--- config.mk ---
export PLATFORM = ihp-sg13g2
export DESIGN_NAME = red_ctrl_seq_flat
export DESIGN_NICKNAME = d
export VERILOG_FILES = /design/src/rtl/red_ctrl_seq_if.sv /design/src/rtl/red_ctrl_seq.sv /design/src/flat_wrapper.sv
export SDC_FILE = /design/constraint.sdc
export NUM_CORES = 1
export LEC_CHECK = 0
export BUFFER_PORTS_ARGS = -buffer_cell sg13g2_buf_2
export CELL_PAD_IN_SITES_DETAIL_PLACEMENT = 1
export CELL_PAD_IN_SITES_GLOBAL_PLACEMENT = 1
export CORE_UTILIZATION = 41
export DETAILED_ROUTE_END_ITERATION = 16
export GPL_ROUTABILITY_DRIVEN = 0
export PLACE_DENSITY_LB_ADDON = 0.12
export SYNTH_ARGS = -nofsm -noshare
export SYNTH_HDL_FRONTEND = slang
export SYNTH_SLANG_ARGS = --single-unit
--- constraint.sdc ---
create_clock -name clk -period 2.6 [get_ports clk]
set_input_delay 0.39 -clock clk [delete_from_list [all_inputs] [get_ports clk]]
set_output_delay 0.39 -clock clk [all_outputs]
set_load 0.02 [all_outputs]
--- src/rtl/red_ctrl_seq_if.sv ---
// Instruction fetch bus between red_ctrl_seq (master) and the instruction
// memory (slave). The master holds req/addr stable until the slave returns
// valid together with the instruction word.
interface red_ctrl_seq_if #(
   parameter int DATA_WIDTH = 32,
   parameter int PC_WIDTH   = 32
);
   logic                  instr_req;
   logic [PC_WIDTH-1:0]   instr_addr;
   logic                  instr_valid;
   logic [DATA_WIDTH-1:0] instr;

   modport master (
      output instr_req,
      output instr_addr,
      input  instr_valid,
      input  instr
   );

   modport slave (
      input  instr_req,
      input  instr_addr,
      output instr_valid,
      output instr
   );
endinterface

--- src/rtl/red_ctrl_seq.sv ---
// Control sequencer for the reduced RISC-V register/ALU datapath.
// Fetches over red_ctrl_seq_if, decodes addi/add/sub/beq/bne, resolves
// branches from EQ and halts on ebreak or any unsupported encoding.
// Optional retired-instruction counter: define RED_PERF_CNT_EN.
//
// state   | meaning
// --------+-----------------------------------------------------------
// S_IDLE  | waiting for run after reset
// S_FETCH | instr_req high at PC, waiting for instr_valid
// S_EXEC  | one cycle; decode drives datapath, PC/regfile update at end
// S_HALT  | stopped (ebreak or illegal); left only through reset
module red_ctrl_seq #(
   parameter int                 DATA_WIDTH    = 32,
   parameter int                 ADDRESS_WIDTH = 5,
   parameter int                 ALUctrl_WIDTH = 3,
   parameter int                 PC_WIDTH      = 32,
   parameter logic [PC_WIDTH-1:0] RESET_PC     = '0
) (
   input  logic                     clk,
   input  logic                     rst_n,
   input  logic                     run,
   red_ctrl_seq_if.master           fetch,
   input  logic                     EQ,
   output logic [DATA_WIDTH-1:0]    ImmOp,
   output logic                     RegWrite,
   output logic [ALUctrl_WIDTH-1:0] ALUctrl,
   output logic                     ALUsrc,
   output logic [ADDRESS_WIDTH-1:0] rs1,
   output logic [ADDRESS_WIDTH-1:0] rs2,
   output logic [ADDRESS_WIDTH-1:0] rd,
   output logic                     halt,
   output logic                     illegal,
   output logic [31:0]              retired
);

   typedef enum logic [1:0] {S_IDLE, S_FETCH, S_EXEC, S_HALT} state_t;
   typedef enum logic [2:0] {OP_ADDI, OP_ADD, OP_SUB, OP_BEQ, OP_BNE, OP_EBREAK, OP_ILL} op_t;

   state_t                state;
   logic [PC_WIDTH-1:0]   pc;
   logic [DATA_WIDTH-1:0] ir;
   op_t                   op;
   logic [DATA_WIDTH-1:0] imm_i;
   logic [DATA_WIDTH-1:0] imm_b;
   logic                  br_taken;
   logic [PC_WIDTH-1:0]   pc_next;

   logic [6:0] opcode;
   logic [2:0] funct3;
   logic [6:0] funct7;

   assign opcode = ir[6:0];
   assign funct3 = ir[14:12];
   assign funct7 = ir[31:25];

   assign imm_i = {{(DATA_WIDTH-12){ir[31]}}, ir[31:20]};
   assign imm_b = {{(DATA_WIDTH-13){ir[31]}}, ir[31], ir[7], ir[30:25], ir[11:8], 1'b0};

   assign fetch.instr_req  = (state == S_FETCH);
   assign fetch.instr_addr = pc;

   // Classify the latched instruction; anything not recognised is illegal.
   always_comb begin
      op = OP_ILL;
      if (ir == DATA_WIDTH'(32'h0010_0073)) begin
         op = OP_EBREAK;
      end else begin
         case (opcode)
            7'b0010011: if (funct3 == 3'b000) op = OP_ADDI;
            7'b0110011: begin
               if (funct3 == 3'b000 && funct7 == 7'b0000000)      op = OP_ADD;
               else if (funct3 == 3'b000 && funct7 == 7'b0100000) op = OP_SUB;
            end
            7'b1100011: begin
               if (funct3 == 3'b000)      op = OP_BEQ;
               else if (funct3 == 3'b001) op = OP_BNE;
            end
            default: op = OP_ILL;
         endcase
      end
   end

   // Datapath controls, live only in EXEC; everything else sees zeros.
   always_comb begin
      ImmOp    = '0;
      RegWrite = 1'b0;
      ALUctrl  = '0;
      ALUsrc   = 1'b0;
      rs1      = '0;
      rs2      = '0;
      rd       = '0;
      if (state == S_EXEC) begin
         case (op)
            OP_ADDI: begin
               ImmOp    = imm_i;
               RegWrite = 1'b1;
               ALUsrc   = 1'b1;
               rs1      = ADDRESS_WIDTH'(ir[19:15]);
               rd       = ADDRESS_WIDTH'(ir[11:7]);
            end
            OP_ADD, OP_SUB: begin
               RegWrite = 1'b1;
               ALUctrl  = (op == OP_SUB) ? ALUctrl_WIDTH'(1) : '0;
               rs1      = ADDRESS_WIDTH'(ir[19:15]);
               rs2      = ADDRESS_WIDTH'(ir[24:20]);
               rd       = ADDRESS_WIDTH'(ir[11:7]);
            end
            OP_BEQ, OP_BNE: begin
               ImmOp    = imm_b;
               ALUctrl  = ALUctrl_WIDTH'(1);
               rs1      = ADDRESS_WIDTH'(ir[19:15]);
               rs2      = ADDRESS_WIDTH'(ir[24:20]);
            end
            default: ;
         endcase
      end
   end

   // Next PC: branch target when taken, else sequential; wraps naturally.
   always_comb begin
      br_taken = ((op == OP_BEQ) && EQ) || ((op == OP_BNE) && !EQ);
      pc_next  = br_taken ? (pc + PC_WIDTH'(signed'(imm_b))) : (pc + PC_WIDTH'(4));
   end

   // Sequencer FSM: fetch, execute, halt; PC/IR/status are all registered here.
   always_ff @(posedge clk or negedge rst_n) begin
      if (!rst_n) begin
         state   <= S_IDLE;
         pc      <= RESET_PC;
         ir      <= '0;
         halt    <= 1'b0;
         illegal <= 1'b0;
      end else begin
         case (state)
            S_IDLE: begin
               if (run) state <= S_FETCH;
            end
            S_FETCH: begin
               if (fetch.instr_valid) begin
                  ir    <= fetch.instr;
                  state <= S_EXEC;
               end
            end
            S_EXEC: begin
               if (op == OP_EBREAK) begin
                  halt  <= 1'b1;
                  state <= S_HALT;
               end else if (op == OP_ILL) begin
                  halt    <= 1'b1;
                  illegal <= 1'b1;
                  state   <= S_HALT;
               end else begin
                  pc    <= pc_next;
                  state <= S_FETCH;
               end
            end
            S_HALT: begin
               halt <= 1'b1;
            end
            default: state <= S_IDLE;
         endcase
      end
   end

`ifdef RED_PERF_CNT_EN
   // Count every legal non-ebreak instruction as it leaves EXEC.
   always_ff @(posedge clk or negedge rst_n) begin
      if (!rst_n) begin
         retired <= '0;
      end else if (state == S_EXEC && op != OP_EBREAK && op != OP_ILL) begin
         retired <= retired + 32'd1;
      end
   end
`else
   assign retired = '0;
`endif

endmodule

--- src/flat_wrapper.sv ---
// flat-port wrapper written by rule: the top's interface ports become plain ports
module red_ctrl_seq_flat 
#(
   parameter int                 DATA_WIDTH    = 32,
   parameter int                 ADDRESS_WIDTH = 5,
   parameter int                 ALUctrl_WIDTH = 3,
   parameter int                 PC_WIDTH      = 32,
   parameter logic [PC_WIDTH-1:0] RESET_PC     = '0
)
  (clk, rst_n, run, EQ, ImmOp, RegWrite, ALUctrl, ALUsrc, rs1, rs2, rd, halt, illegal, retired, fetch_instr_req, fetch_instr_addr, fetch_instr_valid, fetch_instr);
  red_ctrl_seq_if #(.DATA_WIDTH(DATA_WIDTH), .PC_WIDTH(PC_WIDTH)) fetch_i ();
  input  logic clk;
  input  logic rst_n;
  input  logic run;
  input  logic EQ;
  output logic [DATA_WIDTH-1:0] ImmOp;
  output logic RegWrite;
  output logic [ALUctrl_WIDTH-1:0] ALUctrl;
  output logic ALUsrc;
  output logic [ADDRESS_WIDTH-1:0] rs1;
  output logic [ADDRESS_WIDTH-1:0] rs2;
  output logic [ADDRESS_WIDTH-1:0] rd;
  output logic halt;
  output logic illegal;
  output logic [31:0] retired;
  output wire logic [$bits(fetch_i.instr_req)-1:0] fetch_instr_req;
  output wire logic [$bits(fetch_i.instr_addr)-1:0] fetch_instr_addr;
  input wire logic [$bits(fetch_i.instr_valid)-1:0] fetch_instr_valid;
  input wire logic [$bits(fetch_i.instr)-1:0] fetch_instr;
  assign fetch_instr_req = fetch_i.instr_req;
  assign fetch_instr_addr = fetch_i.instr_addr;
  assign fetch_i.instr_valid = fetch_instr_valid;
  assign fetch_i.instr = fetch_instr;
  red_ctrl_seq #(.DATA_WIDTH(DATA_WIDTH), .ADDRESS_WIDTH(ADDRESS_WIDTH), .ALUctrl_WIDTH(ALUctrl_WIDTH), .PC_WIDTH(PC_WIDTH), .RESET_PC(RESET_PC)) u_core (.clk(clk), .rst_n(rst_n), .run(run), .fetch(fetch_i), .EQ(EQ), .ImmOp(ImmOp), .RegWrite(RegWrite), .ALUctrl(ALUctrl), .ALUsrc(ALUsrc), .rs1(rs1), .rs2(rs2), .rd(rd), .halt(halt), .illegal(illegal), .retired(retired));
endmodule
After elaboration in Yosys (flattened, before gate mapping)
Cells that the tools add are included.

storage, ports and cells
  flip-flop bits (word level) = 68
  latch bits = 0
  bits in writable memories = 0
  memory bits (read-only) = 0
  input bits = 37
  output and inout bits = 119
  logic and storage cells = 80
  memories = 0

cells by class
  $add $sub $neg = 2
  multiply operators = 0
  div/mod/pow operators = 0
  magnitude comparators = 0
  equal/unequal tests = 18
  shifts and indexed selects = 0
  multiplexer cells = 31
  bitwise gates (word level) = 2
  reductions and logical operators = 22

operator list
  cell                                             number
  2-to-1 mux 32 bit                                2
  case mux 32 bit (2 select lines)                 1
  adder 32 x 3 -> 32 bit, second input constant    1
  adder 32 bit                                     1
  == test 32 x 21 -> 1 bit, second input constant  1
  2-to-1 mux 5 bit                                 6
  2-to-1 mux 3 bit                                 6
  == test 7 x 6 -> 1 bit, second input constant    2
  2-to-1 mux 2 bit                                 5
  == test 3 bit, second input constant             3
  case mux 3 bit (3 select lines)                  1
  AND reduction 3 bit                              3
  == test 7 x 5 -> 1 bit, second input constant    1
  == test 7 bit, second input constant             1
  zero test 7 bit                                  1
  2-to-1 mux 1 bit                                 7
  == test 3 x 1 -> 1 bit, second input constant    2
  == test 3 x 2 -> 1 bit, second input constant    2
  zero test 3 bit                                  2
  case mux 2 bit (3 select lines)                  1
  case mux 3 bit (2 select lines)                  1
  OR reduction 5 bit                               1
  == test 2 bit, second input constant             2
  logical AND 1 bit                                4
  other kinds (15)                                 18

Depth between registers and ports, before layout
Gate-level depths: netlist (run 1).

  word-level depth = 10
  gate-level depth with buffers = 14
  mapped depth without buffers = 9

Worst setup path before layout (run 1)
No wires, ideal clock.

  path type = flip-flop to output port
  start point = register u_core.ir[26]
  end point = output ImmOp[13]
  arrival = 1868 ps
  path slack = 342 ps
  cell stages (with the launch flop) = 10
  buffers on the path = 3
  path through = dfrbpq_1 > buf_8 > nor4_2 > a221oi_1 > or4_1 > buf_1 > a21oi_1 > nor2_1 > nor3_1 > buf_1

between the ends
  word-level cells in the longest chain between the ends = 10
  elaborated cells on any way between the ends = 15
  classes of those cells = eq/ne: 4; mux: 6; reduce/logical: 5

RTL lines
  what                                                     RTL line             RTL
  start, declared                                          red_ctrl_seq.sv:41   logic [DATA_WIDTH-1:0] ir;
  start signal, assigned                                   red_ctrl_seq.sv:140  ir <= fetch.instr;
  == test 7 x 6 -> 1 bit                                   red_ctrl_seq.sv:72   else if (funct3 == 3'b000 && funct7 == 7'b0100000) op = OP_SUB;
  logical AND 1 bit                                        red_ctrl_seq.sv:72
  2-to-1 mux 3 bit                                         red_ctrl_seq.sv:72
  2-to-1 mux 3 bit                                         red_ctrl_seq.sv:71   if (funct3 == 3'b000 && funct7 == 7'b0000000) op = OP_ADD;
  case mux 3 bit (3 select lines)                          red_ctrl_seq.sv:68   case (opcode)
  2-to-1 mux 3 bit *                                       red_ctrl_seq.sv:65   if (ir == DATA_WIDTH'(32'h0010_0073)) begin
  == test 3 bit or == test 3 x 2 -> 1 bit (tied branches)  red_ctrl_seq.sv:93   case (op)
  OR reduction 2 bit                                       -
  case mux 32 bit (2 select lines) *                       red_ctrl_seq.sv:93
  2-to-1 mux 32 bit *                                      red_ctrl_seq.sv:92   if (state == S_EXEC) begin
  end, declared                                            flat_wrapper.sv:16   output logic [DATA_WIDTH-1:0] ImmOp;

Mark *: on every way between the ends. The rest lies on a longest branch, timed or not.

Worst setup path in the final report (run 1)
  start point = register u_core.ir[26]
  end point = output ImmOp[26]

Same word-level chain as after synthesis.

==> results.md, run 1 <==
* Routed vias at 4,661
* TritonCTS clock tree: done
* Clock Skews at 0.0143 ns
* Overflow after GRT at 0
* DRT Metal2 WL at 12,100 µm
* Worst setup SP type: flop
* Busiest grt layer: Metal2
* R2R depth at 11
* Slew @ Worst Pin at 0.428 ns
* Flops & latches, synth at 67
* First-pass GRT wire length at 34,900 µm
* Hpwl dp at 18,300 µm
* Final period util at 0.943
* Metal4 GRT Util at 0
* Crit-path most repeated cell: buf_2
* Ant. Diodes at 0
* Post-synthesis sequential area ratio at 0.361
* Largest cells by area after synthesis: dfrbpq_1 36%, buf_1 6.7%, mux2_1 6.6%
* Commonest non-fill, non-tap cells in the layout: 125 x buf_2, 67 x dfrbpq_1, 48 x buf_1
* Crit Reg-Reg Startpoint: u_core.ir[26]
* Initial antenna violation count at 0
* IO buf count at 120
* Relative slew slack at 0.829
* GR Layer Usage Metal2 at 0.225
* Dpl cells at 736
* Post-synth top area cell: dfrbpq_1
* Die footprint at 0.0338 mm²
* # setup viols final at 0
* Via density per instance at 6.05
* Filler cell count at 1,568
* Metal4 wire len at 444 µm
* Rows at 39
* Critical-path cell list: nor4_2 -> a221oi_1 -> or4_1 -> a21oi_2 -> nor2_1 -> nor3_1 -> buf_2 -> buf_2 -> buf_2 -> buf_2
* Critical Path AT at 2.06 ns
* Metal3 usage at 0.143
* Final Hold Fails at 0
* CP max-delay cell: or4_1
* Synthesized cell area at 0.00910 mm²
* Period minus WS final at 2.45 ns
* Die width at 184 µm
* Post-DRT Antenna Nets at 0
* Synthesis Warnings at 1
* Crit-path max cell delay at 0.27 ns
* Global Route Usage Sum at 0.0900
* Hold_ws at 0.258 ns
* Crit path capture: ImmOp[26]
* Well tap count at 0
* Final #Nets at 796
* DR WL Metal3 at 10,000 µm
* Worst r2r dst: u_core.fetch.instr_addr[26]
* DRT Wirelength at 22,600 µm
* Root buffer cell: buf_8
* Commonest non-fill, non-tap cell in the layout: buf_2
* Post-synthesis cell count at 645
* Main flop type after synthesis: dfrbpq_1
* Drt first pass iters at 4
* H-tree Lvls at 4
* Chip height at 184 µm
* First DRT Iteration DRCs at 236
* Hold path depth at 3
* Hold Crit Class: in2reg
* Total power at 2750 µW
* Pwr dens at 258 mW/mm²
* Reg clk slew, reported paths at 0.03 ns
* Clock Path Buffers at 2
* Max-Cap Viols at 0
* Clk sinks at 67
* Worst Path Max Fanout at 8
* WS Path Type: reg2out
* Register-to-register setup slack at 0.38 ns
* Crit path required time at 2.21 ns
* Setup TNS at 0 ns
* CP Capture Type: output pin
* Max-fanout violation count at 1
* Max Slew Vio Count at 0
* Worst Setup SP: u_core.ir[26]
* Clock Latency Late Sink at 0.30 ns
* Post-route core utilization at 0.487
* Initial Util at 0.416
* Vias in the first global route at 4,939
* Core Region at 0.0219 mm²
* WL per Instance at 29.4 µm
* Outcome: complete, but fails checks
* Num CTS Buffers at 17
* Post-synth top area share at 0.361
* Share of post-route cells with drive strength above 1 at 0.201
* Post-route insts no fill at 770
* # DRC at 0
* Post-synth cell types at 37
* P_leak at 0.686 µW
* Layout area overhead at 17.0%
* Pin count of the biggest net entering global routing at 17
* Fmax at 408 MHz
* Failing checks: max-fanout violations
* Io pins at 156
* Worst vdd ir at 11.6 mV
* Avg Cell Area, Syn at 14.1 µm²
## worst min path at each step
stage                                      startpoint                           to  slack, ns
after detailed placement  u_core.fetch.instr_addr[31]  u_core.fetch.instr_addr[31]       0.28
after floorplan                         u_core.ir[15]                u_core.ir[15]       0.29
after global placement    u_core.fetch.instr_addr[31]  u_core.fetch.instr_addr[31]       0.27
final                                  fetch_instr[5]                 u_core.ir[5]       0.26
after global routing                   fetch_instr[0]                 u_core.ir[0]       0.24
after CTS                              fetch_instr[5]                 u_core.ir[5]       0.24
## critical path, delay by kind of cell (launching register included)
family	cells	cell delay, ns
compound gates	2	0.27
flops	1	0.25
simple gates	4	0.72
buf+inv	4	0.53
## report_power, final
| part | switching (µW) | internal (µW) |
|---|---|---|
| clock network | 391 | 935 |
| registers | 0 | 1360 |
| logic | 42.6 | 16.2 |
| total | 434 | 2310 |
## sequential cells by signal, summed over array words and instances (netlist names)
signal and count:
u_core.halt 1, u_core.illegal 1, u_core.state 2, u_core.ir 32
u_core.fetch.instr_addr 31
## logic make-up (layout without fill, tap and decap cells)
| logic type | after synthesis | after routing | synth area share |
|---|---|---|---|
| flops | 67 | 67 | 0.361 |
| xor+xnor | 35 | 35 | 0.0558 |
| other cells | 1 | 35 | 0.000798 |
| mux | 33 | 33 | 0.0658 |
| buf+inv | 135 | 226 | 0.125 |
| compound gates | 105 | 105 | 0.117 |
| simple gates | 269 | 269 | 0.275 |
## Yosys cell counts, types with 3 or more instances
master,number
and4_1,3
and2_1,40
xor2_1,7
inv_1,23
a21o_1,11
buf_2,16
or4_1,5
nor3_1,27
or3_1,3
and3_1,4
dfrbpq_1,67
nand3_1,31
nand2b_1,12
nand4_1,21
buf_1,84
mux2_1,33
a21oi_1,30
nor3_2,3
buf_8,6
nor4_1,12
nand2_1,45
nor2b_1,4
nor2_1,35
a22oi_1,9
o21ai_1,45
buf_4,5
or2_1,12
a221oi_1,9
xnor2_1,28
nand3b_1,5
## stage by stage
step / setup slack, ns / cell area, µm²
4_1_cts: 0.00907 / 10600
5_1_grt: -0.00657 / 10600
2_1_floorplan: 0.342 / 9350
6_report: 0.148 / 10600
3_3_place_gp: 0.385 / 9780
3_5_place_dp: 0.265 / 9780
## cell type report
class | instances | area [µm²] | area share
multi-input cells | 442 | 4680 | 0.440
flip-flops and latches | 67 | 3280 | 0.308
repair buffers | 173 | 1480 | 0.139
clock buffers | 17 | 749 | 0.0704
tie cells | 35 | 254 | 0.0239
inverters | 23 | 125 | 0.0118
clock inverters | 13 | 70.8 | 0.00665
## per-layer routing
metal | vias to the layer above | share of wire
Metal1 | 2411 | -
Metal4 | 0 | 0.020
Metal3 | 73 | 0.44
Metal5 | - | 0
Metal2 | 2177 | 0.54
## timing repair
item	4_1_cts	5_1_grt
pin swaps	1	3
hold buffers	0	0
endpoints found under the setup margin	8	10
gates resized for setup	1	4
setup buffers	0	4
No activity file was read; power rests on OpenSTA's default activity.
==> run 2: changes to the inputs <==
--- a/config.mk
+++ b/config.mk
@@ -5,12 +5,13 @@
 export SDC_FILE = /design/constraint.sdc
 export NUM_CORES = 1
 export LEC_CHECK = 0
-export BUFFER_PORTS_ARGS = -buffer_cell sg13g2_buf_2
+export BUFFER_PORTS_ARGS = -buffer_cell sg13g2_buf_1
 export CELL_PAD_IN_SITES_DETAIL_PLACEMENT = 1
 export CELL_PAD_IN_SITES_GLOBAL_PLACEMENT = 1
 export CORE_UTILIZATION = 41
 export DETAILED_ROUTE_END_ITERATION = 16
 export GPL_ROUTABILITY_DRIVEN = 0
+export MAX_ROUTING_LAYER = Metal4
 export PLACE_DENSITY_LB_ADDON = 0.12
 export SYNTH_ARGS = -nofsm -noshare
 export SYNTH_HDL_FRONTEND = slang
==> results.md, run 2 (synthesis results as in run 1) <==
* Worst setup SP type: flop
* Ant. Diodes at 0 (unchanged)
* Routed vias at 4,707 (+0.99%)
* DRT Wirelength at 22,600 µm (about the same)
* Rows at 39 (unchanged)
* Num CTS Buffers at 17 (unchanged)
* Well tap count at 0 (unchanged)
* Place WS at 0.289 ns (+0.0244 ns)
* IO buf count at 120 (unchanged)
* Unrepaired setup endpoints after global routing: yes
* TritonCTS clock tree: done
* Share of post-route cells with drive strength above 1 at 0.0428 (-0.158)
* Placed Area at 0.00957 mm² (-2.2%)
* Pin count of the biggest net entering global routing at 17 (unchanged)
* # DRC at 0 (unchanged)
* Commonest non-fill, non-tap cells in the layout: 170 x buf_1, 67 x dfrbpq_1, 45 x nand2_1, 45 x o21ai_1, 40 x and2_1
* Final #Nets at 797 (+0.13%)
* Pwr dens at 264 mW/mm² (+2.2%)
* Layout area overhead at 14.6%
* DR top layer: Metal4
* Max FFs per register at 32 (unchanged)
* Metal4 wire len at 411 µm (-7.4%)
* Final WS setup at 0.188 ns (+0.0403 ns)
* Chip height at 184 µm (unchanged)
* WS Path Type: reg2out
* CP Capture Type: output pin
* Comb power frac at 0.020 (about the same)
* Reg clk slew, reported paths at 0.03 ns (about the same)
* Register-to-register setup slack at 0.42 ns (+0.04 ns)
* Root buffer cell: buf_8
* P_leak at 0.688 µW (+0.30%)
* Period minus WS final at 2.41 ns (-0.0403 ns)
* Io pins at 156 (unchanged)
* Core Region at 0.0219 mm² (unchanged)
* Max Slew Vio Count at 0 (unchanged)
* Initial antenna violation count at 0 (unchanged)
* WL per Instance at 29.3 µm (-0.22%)
* Via density per instance at 6.11 (+0.86%)
* Final instance area at 0.0104 mm² (-2.0%)
* Post-DRT Antenna Nets at 0 (unchanged)
* Most flop-heavy register: u_core.ir
* DR WL Metal3 at 10,300 µm (+2.7%)
* Max-Cap Viols at 0 (unchanged)
* Clock share of power at 0.485 (+0.002)
* Die footprint at 0.0338 mm² (unchanged)
* Int Pwr at 2310 µW (-0.24%)
* Clock Skews at 0.00911 ns (-0.00517 ns)
* Failing checks: max-fanout violations
* Hold Crit Class: in2reg
* Slew @ Worst Pin at 0.433 ns (+0.00546 ns)
* Filler cell count at 1,609 (+2.6%)
* Hpwl dp at 18,400 µm (+0.77%)
* Critical Path AT at 2.02 ns (-0.04 ns)
* Initial Util at 0.416 (unchanged)
* Fmax at 415 MHz (+1.7%)
* H-tree Lvls at 4 (unchanged)
* Final period util at 0.928 (-0.0155)
* Clock Path Buffers at 2 (unchanged)
* Clk sinks at 67 (unchanged)
* DRT Metal2 WL at 11,900 µm (-2.2%)
* Die width at 184 µm (unchanged)
* Clock Latency Late Sink at 0.30 ns (about the same)
* Overflow after GRT at 0 (unchanged)
* Crit path required time at 2.21 ns (about the same)
* Outcome: complete, but fails checks
* Worst Path Max Fanout at 8 (unchanged)
* Max-fanout violation count at 1 (unchanged)
* Psw at 442 µW (+2.0%)
* First DRT Iteration DRCs at 217 (-8.1%)
* Vias in the first global route at 5,076 (+2.8%)
* Worst vdd ir at 12.9 mV (+11%)
* Commonest non-fill, non-tap cell in the layout: buf_1
* Relative slew slack at 0.827 (-0.00218)
* Sequential power share at 0.495 (about the same)
* Drt first pass iters at 4 (unchanged)
* # setup viols final at 0 (unchanged)
* Sw frac at 0.161 (+0.00300)
* Final Hold Fails at 0 (unchanged)
* First-pass GRT wire length at 35,300 µm (+1.2%)
* Global Route Usage Sum at 0.125 (+0.0347)
* CTS Hold Bufs at 0 (unchanged)
==> run 2: cell types whose count changed in the layout (fill, tap and decap cells not counted) <==
cell / previous run / this run
a21oi_2: 3 / 2
buf_1: 48 / 170
buf_2: 125 / 4
a21oi_1: 28 / 29
==> run 2: final timing paths <==
| kind | from | endpoint | cells after the start |
|---|---|---|---|
| worst max-delay path | u_core.ir[26] | rs2[4] | 10 |
| worst min-delay path | fetch_instr[5] | u_core.ir[5] | 3 |
| min in group asynchronous | rst_n | u_core.ir[1] | 1 |
| worst min register to register | u_core.fetch.instr_addr[31] | u_core.fetch.instr_addr[31] | 1 |
| max in group asynchronous | rst_n | u_core.ir[27] | 3 |
| worst max register to register | u_core.fetch.instr_addr[3] | u_core.fetch.instr_addr[27] | 10 |
==> run 2: critical path, stage by stage (launching register included) <==
cell      delay (ns)
dfrbpq_1        0.24
nor4_2          0.21
buf_1           0.13
nand3_1         0.15
a21oi_1         0.12
o21ai_1         0.14
or2_1           0.17
and2_1          0.09
a21oi_1         0.20
and2_1          0.15
buf_1           0.13
==> run 2: layout make-up <==
cell class	count	area, µm²	share of cell area
multi-input combinational	442	4680	0.448
tie	35	254	0.0244
timing repair buffer	174	1270	0.122
clock inverter	13	70.8	0.00679
sequential	67	3280	0.315
clock buffer	17	749	0.0719
inverter	23	125	0.0120
==> run 2: per-layer routing <==
| metal | track usage | vias to the layer above |
|---|---|---|
| Metal1 | - | 2420 |
| Metal2 | 0.220 | 2186 |
| Metal3 | 0.147 | 101 |
| Metal4 | 0.000398 | 0 |
| Metal5 | - | - |
==> run 2: power by group through the flow <==
stage	registers, µW	logic [µW]	clock network (µW)
after detailed placement	1370	51.8	0
after CTS	1360	52.0	1350
after floorplan	1380	30.8	0
after global routing	1360	60.1	1400
final	1360	54.2	1330
after global placement	1370	51.4	0
==> run 2: repair_timing <==
action | 4_1_cts | 5_1_grt
setup endpoints to repair | 8 | 24
resized for setup | 0 | 4
pin swaps | 1 | 3
setup buffers | 1 | 3
==> run 2: per-stage QoR <==
step | total power [µW] | hold WS, ns | setup TNS [ns] | utilization | cells
after floorplan | 1410 | 0.292 | 0 | - | 679
after global placement | 1430 | 0.271 | 0 | 0.438 | 737
after detailed placement | 1430 | 0.274 | 0 | 0.438 | 737
after CTS | 2770 | 0.247 | 0 | 0.475 | 768
after global routing | 2820 | 0.254 | -0.287 | 0.477 | 771
final | 2750 | 0.259 | 0 | 0.477 | 771
==> run 3: changes to the inputs <==
--- a/config.mk
+++ b/config.mk
@@ -11,6 +11,7 @@
 export CORE_UTILIZATION = 41
 export DETAILED_ROUTE_END_ITERATION = 16
 export GPL_ROUTABILITY_DRIVEN = 0
+export GPL_TIMING_DRIVEN = 0
 export MAX_ROUTING_LAYER = Metal4
 export PLACE_DENSITY_LB_ADDON = 0.12
 export SYNTH_ARGS = -nofsm -noshare
==> results.md, run 3 (synthesis results as in run 1) <==
* Final instance area at 0.0115 mm² (+11%)
* Reg clk slew, reported paths at 0.03 ns (about the same)
* Int Pwr at 2320 µW (+0.37%)
* Num CTS Buffers at 17 (unchanged)
* Period minus WS final at 2.48 ns (+0.0718 ns)
* First DRT Iteration DRCs at 265 (+22%)
* Core Region at 0.0219 mm² (unchanged)
* Clock share of power at 0.483 (-0.002)
* Commonest non-fill, non-tap cells in the layout: 236 x buf_1, 67 x dfrbpq_1, 45 x nand2_1, 45 x o21ai_1, 40 x and2_1
* Total power at 2770 µW (+0.58%)
* Clock Skews at 0.00434 ns (-0.00476 ns)
* Pin count of the biggest net entering global routing at 17 (unchanged)
* Initial antenna violation count at 0 (unchanged)
* DRT Metal2 WL at 14,000 µm (+18%)
* Final period util at 0.955 (+0.0276)
* Worst vdd ir at 5.42 mV (-58%)
* Max Slew Vio Count at 0 (unchanged)
* Max-Cap Viols at 0 (unchanged)
* # setup viols final at 0 (unchanged)
* Crit-path max cell delay at 0.18 ns (-0.06 ns)
* Clock Latency Late Sink at 0.30 ns (about the same)
* Hpwl dp at 20,700 µm (+12%)
* Rows at 39 (unchanged)
* Via density per instance at 5.84 (-4.3%)
* Clk sinks at 67 (unchanged)
* Most flop-heavy register: u_core.ir
* Crit-path most repeated cell: buf_1
* Fmax at 403 MHz (-2.9%)
* Sequential power share at 0.493 (-0.002)
* Sw frac at 0.163 (+0.00171)
* Hold Crit Class: in2reg
* Layout area overhead at 26.7%
* First-pass GRT wire length at 39,300 µm (+11%)
* Max-fanout violation count at 1 (unchanged)
* Share of post-route cells with drive strength above 1 at 0.0945 (+0.0517)
* IO buf count at 120 (unchanged)
* Crit path required time at 2.21 ns (about the same)
* Critical Path AT at 2.09 ns (+0.07 ns)
* Initial Util at 0.416 (unchanged)
* Worst setup SP type: flop
* Slew @ Worst Pin at 0.389 ns (-0.0448 ns)
* Chip height at 184 µm (unchanged)
* Pwr dens at 240 mW/mm² (-9.0%)
* Clock Path Buffers at 2 (unchanged)
* Final #Nets at 904 (+13%)
* WP buf/inv at 7 (+5)
* Overflow after GRT at 0 (unchanged)
* CP Capture Type: output pin
* Routed vias at 5,129 (+9.0%)
* Die width at 184 µm (unchanged)
* Critical-path cell list: buf_4 -> nor4_2 -> buf_2 -> buf_1 -> buf_1 -> buf_1 -> buf_1 -> and2_1 -> and2_1 -> a21o_1 -> a21o_1 -> or2_1 -> a21oi_1 -> or2_2 -> and2_1 -> buf_2
* # DRC at 0 (unchanged)
* P_leak at 0.623 µW (-9.4%)
* Drt first pass iters at 4 (unchanged)
* Root buffer cell: buf_8
* Relative slew slack at 0.845 (+0.0179)
* Max FFs per register at 32 (unchanged)
* Final Hold Fails at 0 (unchanged)
* DR WL Metal3 at 11,100 µm (+8.0%)
* CP max-delay cell: or2_2
* Commonest non-fill, non-tap cell in the layout: buf_1
* DRT Wirelength at 25,900 µm (+15%)
* CP top delay family: simple AND/OR/NAND/NOR gates
* TritonCTS clock tree: done
* Io pins at 156 (unchanged)
* Psw at 450 µW (+1.6%)
* Post-DRT Antenna Nets at 0 (unchanged)
* Vias in the first global route at 5,411 (+6.6%)
* CTS Hold Bufs at 0 (unchanged)
* H-tree Lvls at 4 (unchanged)
* WS Path Type: reg2out
* Worst Path Max Fanout at 8 (unchanged)
* Metal4 wire len at 716 µm (+74%)
* Outcome: complete, but fails checks
* Ant. Diodes at 0 (unchanged)
* WL per Instance at 29.5 µm (+0.59%)
* Die footprint at 0.0338 mm² (unchanged)
* Placed Area at 0.0105 mm² (+9.7%)
* Global Route Usage Sum at 0.143 (+0.0182)
* Failing checks: max-fanout violations
* Well tap count at 0 (unchanged)
* Comb power frac at 0.024 (+0.004)
[run 3: changes by cell type in the layout (fill, tap and decap cells not counted), moves of 3 or more]
cell and delta:
a21oi_2 +3, a21oi_1 -3, buf_2 +23, buf_8 +9
buf_4 +8, buf_1 +66
[run 3: worst paths after layout]
kind,startpoint,to,slack (ns),depth (start not counted)
worst min-delay path,fetch_instr[28],u_core.ir[28],0.27,3
worst max-delay path,u_core.ir[27],rd[0],0.12,16
worst min register to register,u_core.halt,u_core.halt,0.28,1
max in group asynchronous,rst_n,u_core.ir[21],1.42,5
min in group asynchronous,rst_n,u_core.fetch.instr_addr[18],0.42,2
worst max register to register,u_core.ir[27],u_core.fetch.instr_addr[16],0.24,14
[run 3: layout make-up]
cell class	instances	area, µm²
sequential	67	3280
clock buffer	17	749
buffer	110	1030
clock inverter	13	70.8
timing repair buffer	171	1300
inverter	23	125
tie	35	254
fill	1592	10300
multi-input combinational	442	4720
[run 3: what timing repair did]
action	4_1_cts	5_1_grt
pin swaps	3	2
setup endpoints to repair	21	38
setup buffers	7	6
gates resized for setup	9	22
[run 3: routing by layer]
layer,vias to the layer above,part of all wire,GRT usage
Metal1,2632,-,-
Metal4,0,0.028,0.00226
Metal2,2392,0.54,0.263
Metal3,105,0.43,0.159
Metal5,-,0,-
[run 3: power groups by stage]
stage	sequential [µW]	combinational (µW)	clock, µW
2_1_floorplan	1380	30.8	0
3_3_place_gp	1380	57.0	0
3_5_place_dp	1370	63.6	0
4_1_cts	1360	63.8	1360
5_1_grt	1360	73.7	1400
6_report	1360	67.3	1340
[run 3: tightest hold or removal path: cells and delay by family]
kind,cells,cell delay (ns)
AND/OR/NAND/NOR,1,0.04
buffers and inverters,1,0.06
AO/OA/AOI/OAI,1,0.04
[run 3: through the flow]
step                utilization  TNS [ns]  setup slack, ns  hold WS, ns  cells
floorplan                     -         0            0.342        0.292    679
global placement          0.467         0          0.00505        0.270    799
detailed placement        0.480    -0.558           -0.147        0.274    838
CTS                       0.522         0          0.00699        0.251    875
global route              0.527    -0.602          -0.0332        0.259    878
finish                    0.527         0            0.117        0.271    878
